**src/rtl/fpu_norm_round.sv**
```systemverilog
// fpu_norm_round: normalize, round-to-nearest-even and pack a raw FP sum into IEEE-754 single.
// Define FPU_NORM_FAST_SHIFT_EN for a single-cycle leading-zero normalizer.
module fpu_norm_round (
  input  logic        clk,
  input  logic        rst_n,
  input  logic        in_valid,
  output logic        in_ready,
  input  logic        in_sign,
  input  logic [8:0]  in_exp,
  input  logic [27:0] in_mant,
  output logic        out_valid,
  input  logic        out_ready,
  output logic [31:0] data_out,
  output logic [3:0]  status_out
);
  typedef enum logic [2:0] {IDLE, NORM, ROUND, PACK, DONE} state_t;
  state_t state;
  logic sign, inx, stay, rnd_up, ovf, den;
  logic [9:0] exp, n_exp, r_exp;
  logic [27:0] mant, n_mant, r_mant, sum;
  assign in_ready = state == IDLE;
  assign out_valid = state == DONE;
`ifdef FPU_NORM_FAST_SHIFT_EN
  logic [9:0] lz, sh;
  always_comb begin
    lz = 10'd27;
    for (int i = 0; i <= 26; i++) if (mant[i]) lz = 10'(26 - i);
  end
  assign sh = lz < exp - 10'd1 ? lz : exp - 10'd1;
`endif
  always_comb begin
    n_mant = mant;
    n_exp = exp;
    stay = 1'b0;
    if (mant[27]) begin
      n_mant = {1'b0, mant[27:2], mant[1] | mant[0]};
      n_exp = exp + 10'd1;
    end else if (!mant[26] && exp > 10'd1) begin
`ifdef FPU_NORM_FAST_SHIFT_EN
      n_mant = mant << sh;
      n_exp = exp - sh;
`else
      n_mant = mant << 1;
      n_exp = exp - 10'd1;
      stay = !n_mant[26] && n_exp > 10'd1;
`endif
    end
  end
  // Ties go to the even neighbour; a rounding carry renormalizes in the same cycle.
  assign rnd_up = mant[2] && (mant[1] || mant[0] || mant[3]);
  assign sum = mant + (rnd_up ? 28'd8 : 28'd0);
  assign r_mant = sum[27] ? sum >> 1 : sum;
  assign r_exp = sum[27] ? exp + 10'd1 : exp;
  assign ovf = exp >= 10'd255;
  assign den = !mant[26];
  always_ff @(posedge clk) begin
    if (!rst_n) begin
      state <= IDLE;
      sign <= 1'b0;
      inx <= 1'b0;
      exp <= '0;
      mant <= '0;
      data_out <= '0;
      status_out <= '0;
    end else begin
      case (state)
        IDLE: if (in_valid) begin
          sign <= in_sign;
          exp <= in_exp == 9'd0 ? 10'd1 : {1'b0, in_exp};
          mant <= in_mant;
          inx <= 1'b0;
          state <= NORM;
        end
        NORM: if (mant == 28'd0) begin
          data_out <= '0;
          status_out <= 4'b1000;
          state <= DONE;
        end else begin
          mant <= n_mant;
          exp <= n_exp;
          state <= stay ? NORM : ROUND;
        end
        ROUND: begin
          mant <= r_mant;
          exp <= r_exp;
          inx <= |mant[2:0];
          state <= PACK;
        end
        PACK: begin
          data_out <= ovf ? {sign, 31'h7F800000} : {sign, den ? 8'd0 : exp[7:0], mant[25:3]};
          status_out <= ovf ? 4'b0101 : {~inx, 1'b0, den & inx, inx};
          state <= DONE;
        end
        DONE: if (out_ready) state <= IDLE;
        default: state <= IDLE;
      endcase
    end
  end
endmodule

```
**config.mk**
```make
export PLATFORM = asap7
export DESIGN_NAME = fpu_norm_round
export DESIGN_NICKNAME = d
export VERILOG_FILES = /design/src/rtl/fpu_norm_round.sv
export SDC_FILE = /design/constraint.sdc
export NUM_CORES = 1
export LEC_CHECK = 0
export ABC_AREA = 1
export BUFFER_PORTS_ARGS = -buffer_cell BUFx2_ASAP7_75t_R
export CORE_ASPECT_RATIO = 1.1
export CORE_UTILIZATION = 54
export CORNER = TC
export DETAILED_ROUTE_END_ITERATION = 8
export GPL_TIMING_DRIVEN = 0
export PLACE_DENSITY = 0.8
export SETUP_SLACK_MARGIN = 40.0
export SKIP_CTS_REPAIR_TIMING = 1
export SLEW_MARGIN = 20
export SYNTH_ARGS = -nofsm -noshare
export SYNTH_HDL_FRONTEND = slang
export SYNTH_SLANG_ARGS = --single-unit
```
**constraint.sdc**
```tcl
# times in ps, capacitances in fF
create_clock -name clk -period 316 [get_ports clk]
set_clock_uncertainty 10 [all_clocks]
set_input_delay 31.6 -clock clk [delete_from_list [all_inputs] [get_ports clk]]
set_output_delay 31.6 -clock clk [all_outputs]
set_load 10 [all_outputs]
```
After elaboration in Yosys (flattened, before gate mapping)
Cells that the tools add are included.

storage, ports and cells
  output and inout port bits = 38
  flip-flop bits (word level) = 79

operators by class
  bitwise logic cells = 3
  mux-type cells = 30
  $lt $le $gt $ge = 3
  reductions and logical operators = 21
  eq/ne operators = 10
  add/sub/neg operators = 3

operator list
  kind                   number
  $mux 28                4
  $pmux 28 s3            1
  $pmux 32 s2            1
  $mux 10                5
  $mux 32                1
  $mux 31                1
  $pmux 10 s3            1
  $add 28x4->28          1
  $logic_not 28->1       1
  $mux 27                1
  $gt 10x1->1 const B    2
  $pmux 3 s5             1
  $mux 4                 3
  $add 10x1->10 const B  1
  $ge 10x8->1 const B    1
  $sub 10x1->10 const B  1
  $logic_not 9->1        1
  $mux 3                 3
  $mux 9                 1
  $mux 8                 1
  $ne 2x2->1 const B     4
  $pmux 4 s2             1
  $reduce_and 2->1       4
  $eq 3x2->1 const B     2
  20 further kinds       27

Longest topological paths before layout
Gate-level depths: netlist of run 1.

  depth in word-level cells = 8
  mapped depth = 12
  depth with buffers taken out = 10

Worst setup path before layout of run 1
OpenSTA, ideal clock, no wires.

  path type = register to register
  start = register mant[2]
  end = register exp[8]
  setup slack = -20.5 ps
  setup time = 20.3 ps
  arrival = 306.1 ps
  path buffers = 1
  required time = 285.7 ps
  stages on the path, launching flop included = 12
  cells stage by stage = DFFHQNx1 -> NOR2x2 -> NAND2x2 -> NOR2x2 -> NAND2x2 -> NOR2x2 -> NAND2x2 -> AOI21x1 -> NOR2x2 -> BUFx12f -> OAI21x1 -> NOR2x2

on the way
  longest elaborated chain between the ends = 5
  elaborated cells on any way between the ends = 7
  those cells by class = add/sub: 1; eq/ne: 2; mux: 1; reduce/logical: 3

ends and longest elaborated chain
  item                                   line  RTL
  start, declared                        20    logic [27:0] mant, n_mant, r_mant, sum;
  start signal, assigned                 70    mant <= in_mant;
  start signal, assigned                 79    mant <= n_mant;
  start signal, assigned                 84    mant <= r_mant;
  $logic_and 1x1->1                      50    assign rnd_up = mant[2] && (mant[1] || mant[0] || mant[3]);
  $mux 4                                 51    assign sum = mant + (rnd_up ? 28'd8 : 28'd0);
  $add 28x4->28                          51
  $ne 2x2->1 (no source line)            -
  $reduce_and 5->1 (no source line) (*)  -
  end signal, assigned                   69    exp <= in_exp == 9'd0 ? 10'd1 : {1'b0, in_exp};
  end signal, assigned                   80    exp <= n_exp;
  end signal, assigned                   85    exp <= r_exp;
  end, declared                          19    logic [9:0] exp, n_exp, r_exp;

Every way passes the cells marked *; elsewhere a longest branch is shown, timed or not.
A chain may end at the register's enable or synchronous reset.

Worst setup path after layout of run 1
  start = register mant[21]
  end = register exp[5]

on the way
  longest elaborated chain between the ends = 3
  elaborated cells on any way between the ends = 5
  those cells by class = add/sub: 1; eq/ne: 2; reduce/logical: 2

ends and longest elaborated chain
  item                                               line
  $add 28x4->28 or $logic_not 28->1 (tied branches)  51, 74
  $ne 2x2->1 (no source line)                        -
  $reduce_and 5->1 (no source line) (*)              -

Marked as above.

==> out/metrics.csv, run 1 <==
stage;metric;value;unit
worst_setup_path;critical-path cell list;NOR2x1 > NAND2x1 > NOR2x1 > NAND2x2 > NOR2x2 > NAND2x2 > AOI21x1 > NOR2x2 > BUFx6f > NOR2x2 > NOR2x2;
detailed_routing;residual DRC count;0;
power_and_ir_drop;Worst VDD drop;0.00664;V
layout;# nets final;1061;
detailed_routing;routed vias;7829;
worst_setup_path;Worst Setup End Kind;flop;
die;num rows;51;
worst_setup_path;CP max stage delay;73;ps
hold_path;Hold WC Path Type;input pin to flop;
timing;Worst slew margin;76.8;%
worst_setup_path;Worst path most repeated cell;NOR2x2;
synth;Mapped Cells;808;
synth;Post-synth top cells;NOR2x1 (94), INVx1 (90), AOI21x1 (85);
worst_setup_path;CP Depth;11;
worst_setup_path;Slowest cell on crit path;DFFHQNx1;
detailed_routing;M2 Wirelength;788;um
synth;largest family of logic cells by synthesized area;simple AND/OR/NAND/NOR gates;
synth;Warnings, synthesis;1;
timing;Final min period;336;ps
synth;Avg Inst Size Synth;0.118;sq um
synth;register area share after synthesis;24.3;%
synth;synthesized area;95.0;sq um
synth;synth unique cells;32;
die;Top Ports;80;
worst_setup_path;Buffers & Inverters on Critical Path;1;
synth;dominant synthesized flop cell;DFFHQNx1;
layout;area delta synth->final;28.6;%
detailed_routing;M3 WL;1.26;mm
timing;final hold violations;0;
detailed_routing;WL/cell;2.09;um
synth;Synth area leader;DFFHQNx1;
die;area of the die;233;sq um
detailed_routing;drt first pass iters;3;
timing;Fmax;2970;MHz
clock_tree;clk sinks;79;
power_and_ir_drop;Leak;119;nW
worst_setup_path;worst path required time;361;ps
worst_setup_path;end of the critical path;exp[5]$_SDFFE_PN0P_;
worst_setup_path;r2r endpoint;exp[5]$_SDFFE_PN0P_;
layout;n_diodes;0;
synth;Yosys reg bits;79;
place;dpl ws;-53.3;ps
flow_run;Max Cap Viol;0;
die;Die Ht;15.9;um
synth;Synth area leaders;DFFHQNx1 (24%), AOI21x1 (10%), NOR2x1 (8.7%), NAND2x1 (5.9%), OAI21x1 (5.8%);
synth;share of synthesized flip-flops with an asynchronous set or reset;0;%
clock_tree;Clock Tree Root;BUFx4;
clock_tree;CTS tree;built;
timing;part of the cycle the worst path needs;106;%
layout;share of cells above drive strength 1;46.6;%
power_and_ir_drop;power per cell area;21600;nW/um^2
global_routing;first-pass GRT wire length;3.30;mm
worst_setup_path;critical path startpoint;mant[21]$_SDFFE_PN0P_;
place;Port Buffer Count;78;
clock_tree;total CTS buffers;9;
status;status;complete, but fails checks;
timing;Worst-Margin Slew;74.2;ps
timing;max-slew violations;0;
timing;final worst-path setup slack;-20.2;ps
worst_setup_path;worst r2r path cells;11;
detailed_routing;M4 WL;228;um
synth;top-area cell type share of the netlist area;24.3;%
clock_tree;Worst-path clk slew;29;ps
global_routing;Tot GR Track Use;11.4;%
synth;Simple-Gate Fraction of Synth Area;31.8;%
status;violated checks;setup timing;
detailed_routing;Post-DRT Antenna Nets;0;
clock_tree;H-tree levels;3;
clock_tree;CTS Buffer Depth;2;
timing;final setup fails;66;
die;Die Width;14.6;um
synth;adder-cell share of the synthesized area;0;%
synth;xor/xnor share of the synthesized area;3.04;%
detailed_routing;vias per cell;6.95;
power_and_ir_drop;Design Power;0.00263;W
die;Initial Util;54.8;%
synth;Compound-Gate Fraction of Synth Area;30.2;%
synth;count leader, synth;NOR2x1;
worst_setup_path;FF-to-FF setup slack;-20;ps
timing;RSZ-0062 raised after global routing;true;
global_routing;largest net degree at the start of global routing;16;
worst_setup_path;CP top delay family;simple AND/OR/NAND/NOR gates;
clock_tree;Worst-Skew Late Latency;70;ps
worst_setup_path;reg-to-reg startpoint;mant[21]$_SDFFE_PN0P_;
worst_setup_path;crit path max fanout;5;
worst_setup_path;Worst EP arrival;381;ps
die;core area;173;sq um
place;DP HPWL;1.64;mm
worst_setup_path;critical path type;flop to flop;
detailed_routing;1st-iter DRT viols;109;
synth;Net Count, Synth;850;
global_routing;grt ovf;0;
place;gpl congestion;0.577;
global_routing;vias in the first global route;6575;
detailed_routing;WL final;2.35;mm
worst_setup_path;type of origin of the critical path;flop;
hold_path;worst min-delay path startpoint;in_mant[12];
[tightest hold or removal path, delay by kind of cell]
family                 cells  cell delay, ps
AOI/OAI and AO/OA          4              37
buffers and inverters      2              33
[flip-flops by register name (all words and copies together) (netlist names)]
| register | flops |
|---|---|
| inx | 1 |
| state | 3 |
| mant | 28 |
| exp | 10 |
| sign | 1 |
| data_out | 32 |
| status_out | 4 |
[layout make-up]
| cell class | instances | area [sq um] |
|---|---|---|
| inverter | 102 | 4.78 |
| fill | 858 | 51.1 |
| clock buffer | 10 | 1.12 |
| multi-input combinational | 574 | 64.2 |
| clock inverter | 6 | 0.831 |
| buffer | 53 | 7.01 |
| timing repair buffer | 200 | 17.9 |
| sequential | 79 | 23.2 |
| tap | 102 | 2.97 |
[cells by family after synthesis]
| group | count (synthesis) |
|---|---|
| AO/OA/AOI/OAI | 254 |
| XOR/XNOR | 18 |
| buffers and inverters | 155 |
| flip-flops | 79 |
| AND/OR/NAND/NOR | 302 |
[cells in the final DEF, fill, tap and decap left out, types with 12 or more instances in the layout]
cell        n
BUFx2     120
INVx1      88
AOI21x1    85
BUFx3      83
NOR2x1     66
DFFHQNx1   66
NOR2x2     55
NAND2x1    54
OA21x2     52
OAI21x1    47
AND3x1     45
AO21x1     36
BUFx6f     27
AOI22x1    27
NAND2x2    23
AND2x2     18
XOR2x2     18
BUFx12f    16
DFFHQNx2   13
INVx2      12
NAND3x1    12
[how the worst min path moves through the flow]
stage,to,slack [ps],cells past startpoint
floorplan,sign$_SDFFE_PN0P_,41,1
global placement,sign$_SDFFE_PN0P_,57,2
detailed placement,sign$_SDFFE_PN0P_,58,2
CTS,sign$_SDFFE_PN0P_,-18,2
global route,mant[5]$_SDFFE_PN0P_,4,5
finish,mant[12]$_SDFFE_PN0P_,5,6
[where the power goes]
part	internal (W)	leakage [nW]	switching, W
combinational	0.000829	99.0	0.00107
clock	0.0000769	2.16	0.000127
sequential	0.000446	18.3	0.0000842
[per-stage QoR]
stage	area, sq um	std cells	setup TNS, ps	util (%)	hold WS, ps
finish	122	1126	-685	70.5	5.01
global route	122	1126	-1343	70.5	3.94
CTS	106	1004	-2474	61.3	-18.1
detailed placement	104	988	-2351	60.2	57.7
global placement	104	988	-2250	60.2	57.5
floorplan	95.6	808	-495	-	41.0
[metal layers]
layer / vias to the layer above / part of all wire, % / track usage [%]
M1: 3062 / - / -
M2: 4207 / 33 / 24.8
M3: 483 / 53 / 25.0
M4: 77 / 9.7 / 1.89
M5: 0 / 3.5 / 2.97
M6: 0 / 0 / 0
M7: - / 0 / 0
No activity file was read; power rests on OpenSTA's default activity.
==> run 2: changes to the inputs <==
--- a/config.mk
+++ b/config.mk
@@ -10,11 +10,12 @@
 export CORE_ASPECT_RATIO = 1.1
 export CORE_UTILIZATION = 54
 export CORNER = TC
+export CTS_BUF_LIST = BUFx16f_ASAP7_75t_R
 export DETAILED_ROUTE_END_ITERATION = 8
 export GPL_TIMING_DRIVEN = 0
 export PLACE_DENSITY = 0.8
+export RECOVER_POWER = 100
 export SETUP_SLACK_MARGIN = 40.0
-export SKIP_CTS_REPAIR_TIMING = 1
 export SLEW_MARGIN = 20
 export SYNTH_ARGS = -nofsm -noshare
 export SYNTH_HDL_FRONTEND = slang
==> run 2 against run 1 <==
Compared with the run above:
- the run still ends with setup timing unresolved
- critical path depth is the same
- first-iteration DRC count grew 30%
- highest routed layer unchanged
- final cell count shrank 2.0%
- combinational power is essentially flat
- routed wire length grew 2.4%
- clock power grew 75%
- non-clock buffer count shrank 23
- fmax grew 4.7%
- critical endpoint is now exp[7]$_SDFFE_PN0P_
- worst setup slack gained 15 ps
- die area is the same
- design area grew 0.21%
- sequential share of layout area shrank 0.088 points
- critical path type unchanged
==> out/metrics.csv, run 2 (synthesis gave the netlist of run 1 again) <==
stage;metric;value;unit
global_routing;largest net degree at the start of global routing;16;
clock_tree;CTS Hold Bufs;0;
worst_setup_path;Worst path most repeated cell;NOR2x2;
status;status;complete, but fails checks;
detailed_routing;1st-iter DRT viols;142;
clock_tree;Worst-Skew Late Latency;49;ps
detailed_routing;WL final;2.41;mm
layout;Most flops, register;data_out;
layout;share of cells above drive strength 1;45.4;%
detailed_routing;vias per cell;7.13;
worst_setup_path;type of origin of the critical path;flop;
timing;max-slew violations;0;
place;gpl congestion;0.577;
power_and_ir_drop;Clock Power Share;12.9;%
power_and_ir_drop;power per cell area;22600;nW/um^2
place;DP HPWL;1.64;mm
worst_setup_path;critical path type;flop to flop;
layout;final design utilization;70.6;%
global_routing;first-pass GRT wire length;3.72;mm
hold_path;worst min-delay path startpoint;in_sign;
die;num rows;51;
worst_setup_path;Worst Setup End Kind;flop;
timing;Worst slew margin;76.0;%
die;Top Ports;80;
layout;post-route cell area;122;sq um
global_routing;vias in the first global route;7225;
clock_tree;CTS Buffer Depth;2;
hold_path;Worst Hold Path EP;sign$_SDFFE_PN0P_;
worst_setup_path;CP top delay family;buffers and inverters;
worst_setup_path;worst r2r path cells;11;
clock_tree;H-tree levels;3;
power_and_ir_drop;Reg power frac;19.2;%
layout;# nets final;1039;
die;Die Ht;15.9;um
clock_tree;clk sinks;79;
power_and_ir_drop;sw frac;47.3;%
worst_setup_path;CP max stage delay;58;ps
die;Die Width;14.6;um
die;core area;173;sq um
worst_setup_path;Worst EP arrival;346;ps
place;Port Buffer Count;78;
detailed_routing;residual DRC count;0;
power_and_ir_drop;switching power;0.00131;W
worst_setup_path;critical-path cell list;BUFx2 > AND2x2 > INVx1 > AO21x1 > INVx1 > OAI21x1 > BUFx6f > NOR2x2 > BUFx6f > NOR2x2 > NOR2x2;
place;dpl ws;-53.3;ps
layout;Regs by FF count;data_out (32), mant (28), exp (10);
timing;RSZ-0062 raised after global routing;true;
die;area of the die;233;sq um
detailed_routing;routed vias;7874;
global_routing;grt ovf;0;
power_and_ir_drop;Worst VDD drop;0.00649;V
status;violated checks;setup timing;
power_and_ir_drop;Design Power;0.00276;W
power_and_ir_drop;Cell Int Power;0.00146;W
worst_setup_path;Buffers & Inverters on Critical Path;5;
worst_setup_path;Slowest cell on crit path;DFFHQNx1;
power_and_ir_drop;Leak;122;nW
layout;commonest non-fill, non-tap cell in the layout;BUFx2;
hold_path;Hold WC Path Type;input pin to flop;
layout;n_diodes;0;
timing;part of the cycle the worst path needs;102;%
timing;Worst-Margin Slew;76.7;ps
timing;final setup fails;48;
detailed_routing;Post-DRT Antenna Nets;0;
place;placed inst area;104;sq um
timing;Final min period;321;ps
clock_tree;Clock Tree Root;BUFx16f;
clock_tree;Worst-path clk slew;12;ps
flow_run;Max Cap Viol;0;
detailed_routing;WL/cell;2.18;um
power_and_ir_drop;Gate power share;67.9;%
timing;final hold violations;0;
clock_tree;CTS tree;built;
worst_setup_path;crit path max fanout;5;
detailed_routing;drt first pass iters;4;
layout;area delta synth->final;28.8;%
clock_tree;total CTS buffers;9;
worst_setup_path;r2r endpoint;exp[7]$_SDFFE_PN0P_;
worst_setup_path;FF-to-FF setup slack;-5;ps
hold_path;Hold Path Cell Cnt;2;
timing;final worst-path setup slack;-4.99;ps
worst_setup_path;reg-to-reg startpoint;state[0]$_SDFFE_PN0P_;
timing;Fmax;3120;MHz
layout;commonest non-fill, non-tap cells in the layout;BUFx2 (96), INVx1 (87), AOI21x1 (85), BUFx3 (75), DFFHQNx1 (70);
worst_setup_path;worst path required time;341;ps
global_routing;Tot GR Track Use;12.9;%
die;Initial Util;54.8;%
layout;Largest register FFs;32;
run 2: cell count changes in the layout (fill, tap and decap cells not counted), moves of 2 or more:
| cell | before | now |
|---|---|---|
| NAND3x2 | 0 | 2 |
| BUFx3 | 83 | 75 |
| BUFx6f | 27 | 42 |
| BUFx12f | 16 | 9 |
| BUFx16f | 0 | 9 |
| BUFx2 | 120 | 96 |
| BUFx4 | 11 | 2 |
| DFFHQNx1 | 66 | 70 |
| NOR2x2 | 55 | 57 |
| DFFHQNx2 | 13 | 9 |
| NAND3x1 | 12 | 10 |
| INVx2 | 12 | 14 |
run 2: metal layers:
| layer | vias up | track usage, % | wire length [um] |
|---|---|---|---|
| M7 | - | 0 | 0 |
| M6 | 0 | 0 | 0 |
| M5 | 0 | 4.19 | 109 |
| M4 | 91 | 2.27 | 245 |
| M3 | 544 | 28.5 | 1250 |
| M2 | 4222 | 27.2 | 804 |
| M1 | 3017 | - | - |
run 2: worst max-delay path by stage:
stage                                     start                    end  slack (ps)  depth (start not counted)
after global routing      mant[23]$_SDFFE_PN0P_  mant[10]$_SDFFE_PN0P_         -15                         12
after CTS                 mant[23]$_SDFFE_PN0P_    exp[2]$_SDFFE_PN0P_           3                         11
after floorplan            mant[2]$_SDFFE_PN0P_    exp[8]$_SDFFE_PN0P_         -20                         11
after global placement     mant[2]$_SDFFE_PN0P_    exp[3]$_SDFFE_PN0P_         -52                         11
final                     state[0]$_SDFFE_PN0P_    exp[7]$_SDFFE_PN0P_          -5                         11
after detailed placement    exp[3]$_SDFFE_PN0P_    exp[8]$_SDFFE_PN0P_         -53                         10
run 2: layout make-up:
class | instances | area [sq um]
multi-input cells | 575 | 64.7
fillers | 834 | 50.9
flip-flops and latches | 79 | 23.2
repair buffers | 177 | 15.9
plain buffers | 53 | 7.03
inverters | 102 | 4.80
well taps | 102 | 2.97
clock buffers | 9 | 2.89
clock inverters | 7 | 0.889
run 2: power groups by stage:
stage          sequential, W  clock [W]  combinational (W)
3_5_place_dp        0.000549          0            0.00150
3_3_place_gp        0.000548          0            0.00150
6_report            0.000530   0.000357            0.00188
4_1_cts             0.000528   0.000357            0.00185
2_1_floorplan       0.000537          0            0.00134
5_1_grt             0.000534   0.000368            0.00194
run 2: stage by stage:
stage	hold WS, ps	cells	TNS [ps]
2_1_floorplan	41.0	808	-495
3_3_place_gp	57.5	988	-2250
3_5_place_dp	57.7	988	-2351
4_1_cts	4.49	1096	0
5_1_grt	4.89	1104	-601
6_report	6.18	1104	-95.2
run 2: repair_timing:
| item | CTS | global route |
|---|---|---|
| pin swaps | 89 | 25 |
| cloned | 12 | 1 |
| setup buffers | 80 | 7 |
| endpoints found under the setup margin | 77 | 77 |
| gates resized for setup | 105 | 11 |
run 2: worst register-to-register path: cells and delay by family, from the launching register on:
kind	cells	stage delay (ps)
buffers and inverters	5	118
flip-flops	1	58
AO/OA/AOI/OAI	2	54
AND/OR/NAND/NOR	4	69
==> run 3: changes to the inputs <==
--- a/config.mk
+++ b/config.mk
@@ -15,7 +15,7 @@
 export GPL_TIMING_DRIVEN = 0
 export PLACE_DENSITY = 0.8
 export RECOVER_POWER = 100
-export SETUP_SLACK_MARGIN = 40.0
+export SETUP_SLACK_MARGIN = 50.0
 export SLEW_MARGIN = 20
 export SYNTH_ARGS = -nofsm -noshare
 export SYNTH_HDL_FRONTEND = slang
==> run 3 against run 2 <==
Compared with the run above:
- the run still ends with setup timing unresolved
- clock power barely moved
- non-clock buffer count rose by 16
- worst setup slack improved by 1.9 ps
- power rose by 6.3%
- utilization rose by 2.2 points
- first-iteration DRC count fell by 26%
- flip-flop and latch count did not move
- routed wire length rose by 7.2%
- sequential share of layout area fell by 0.53 points
- combinational power rose by 9%
- die area did not move
- critical path type unchanged
- critical endpoint is now data_out[12]$_SDFFE_PN0P_
==> out/metrics.csv, run 3 (synthesis gave the netlist of run 1 again) <==
stage;metric;value;unit
detailed_routing;1st-iter DRT viols;105;
layout;# nets final;1056;
die;area of the die;233;sq um
place;dpl ws;-56.4;ps
die;core area;173;sq um
worst_setup_path;type of origin of the critical path;flop;
timing;Worst-Margin Slew;76.6;ps
detailed_routing;residual DRC count;0;
detailed_routing;M3 WL;1.39;mm
layout;Multi-input gate area;65.4;sq um
detailed_routing;routed vias;8119;
clock_tree;clk sinks;79;
timing;Worst slew margin;76.1;%
place;gpl congestion;0.580;
power_and_ir_drop;Design Power;0.00294;W
power_and_ir_drop;power per cell area;23300;nW/um^2
worst_setup_path;crit path max fanout;6;
place;DP Cell Count;988;
die;Initial Util;54.8;%
layout;Regs by FF count;data_out (32), mant (28), exp (10);
worst_setup_path;worst path required time;343;ps
power_and_ir_drop;Worst VDD drop;0.00712;V
layout;area delta synth->final;32.8;%
die;Top Ports;80;
timing;RSZ-0062 raised after global routing;true;
clock_tree;total CTS buffers;9;
power_and_ir_drop;Leak;128;nW
layout;commonest non-fill, non-tap cells in the layout;BUFx2 (90), INVx1 (87), AOI21x1 (85), BUFx3 (83), DFFHQNx1 (67);
detailed_routing;drt first pass iters;6;
global_routing;Tot GR Track Use;13.2;%
layout;Most flops, register;data_out;
layout;Largest register FFs;32;
worst_setup_path;critical path type;flop to flop;
place;Port Buffer Count;78;
hold_path;Hold WC Path Type;input pin to flop;
clock_tree;Worst-path clk slew;12;ps
timing;max-slew violations;0;
layout;n_diodes;0;
worst_setup_path;Worst EP arrival;346;ps
clock_tree;CTS Buffer Depth;2;
global_routing;grt ovf;0;
flow_run;Max Cap Viol;0;
timing;Final min period;319;ps
detailed_routing;Post-DRT Antenna Nets;0;
timing;part of the cycle the worst path needs;101;%
clock_tree;CTS tree;built;
clock_tree;Worst-Skew Late Latency;50;ps
layout;share of cells above drive strength 1;47.5;%
status;violated checks;setup timing;
global_routing;largest net degree at the start of global routing;16;
worst_setup_path;Worst Setup End Kind;flop;
timing;Fmax;3130;MHz
detailed_routing;vias per cell;7.24;
global_routing;first-pass GRT wire length;3.83;mm
global_routing;vias in the first global route;7469;
layout;commonest non-fill, non-tap cell in the layout;BUFx2;
timing;final setup fails;25;
layout;Sequential Area;23.2;sq um
status;status;complete, but fails checks;
clock_tree;Clock Tree Root;BUFx16f;
layout;# fillers;750;
die;Die Width;14.6;um
timing;final hold violations;0;
clock_tree;CTS Hold Bufs;0;
place;DP HPWL;1.67;mm
detailed_routing;WL final;2.58;mm
detailed_routing;M2 Wirelength;804;um
clock_tree;H-tree levels;3;
timing;Hold WS;5.14;ps
detailed_routing;WL/cell;2.31;um
die;Die Ht;15.9;um
layout;non-filler cells, final;1121;
die;num rows;51;
detailed_routing;M4 WL;276;um
layout;final design utilization;72.8;%
timing;final worst-path setup slack;-3.09;ps
[run 3: changes by cell type in the layout (fill, tap and decap cells not counted), sizes merged]
cell     previous run  this run
BUF               239       255
CKINVDC             1         2
INV               108       107
NOR2              122       123
[run 3: final timing paths]
| path | start | end | slack (ps) | cells past startpoint |
|---|---|---|---|---|
| worst max-delay path | mant[12]$_SDFFE_PN0P_ | data_out[12]$_SDFFE_PN0P_ | -3 | 11 |
| worst min-delay path | in_sign | sign$_SDFFE_PN0P_ | 5 | 2 |
| worst max register to register | mant[12]$_SDFFE_PN0P_ | data_out[12]$_SDFFE_PN0P_ | -3 | 11 |
| worst min register to register | data_out[30]$_SDFFE_PN0P_ | data_out[30]$_SDFFE_PN0P_ | 58 | 2 |
[run 3: per-layer routing]
metal / vias to the layer above / GRT usage [%] / share of wire, %
M4: 96 / 2.17 / 11
M3: 612 / 30.0 / 54
M7: - / 0 / 0
M1: 3054 / - / -
M5: 0 / 4.05 / 4.5
M6: 0 / 0 / 0
M2: 4357 / 27.3 / 31
[run 3: per-stage QoR]
| step | TNS (ps) | instance area (sq um) |
|---|---|---|
| after floorplan | -491 | 95.7 |
| after global placement | -2252 | 104 |
| after detailed placement | -2501 | 104 |
| after CTS | 0 | 123 |
| after global routing | -383 | 126 |
| final | -47.6 | 126 |
[run 3: layout make-up]
class                      count  share of cell area (%)
timing repair buffer         193                    14.5
clock buffer                   9                    2.29
clock inverter                 7                   0.855
tap                          102                    2.36
sequential                    79                    18.4
buffer                        53                    5.87
multi-input combinational    576                    51.9
inverter                     102                    3.86
[run 3: what timing repair did]
item                                    in CTS  in global routing
setup buffers                               90                 12
resized for setup                          123                 34
endpoints found under the setup margin      77                 79
gates cloned                                13                  2
pin swaps                                   93                 57
[run 3: critical path, stage by stage, from the launching register on]
cell	delay (ps)
DFFHQNx2	74
NAND2x2	18
NOR2x1	16
NAND2x1	23
INVx1	15
NAND2x1	19
NOR2x1	14
AO21x2	33
BUFx6f	28
BUFx12f	23
NOR2x2	9
OA21x2	21
[run 3: report_power, final]
part	internal, W	switching [W]
registers	0.000452	0.0000817
logic	0.000908	0.00114
clock network	0.000208	0.000148
total	0.00157	0.00137
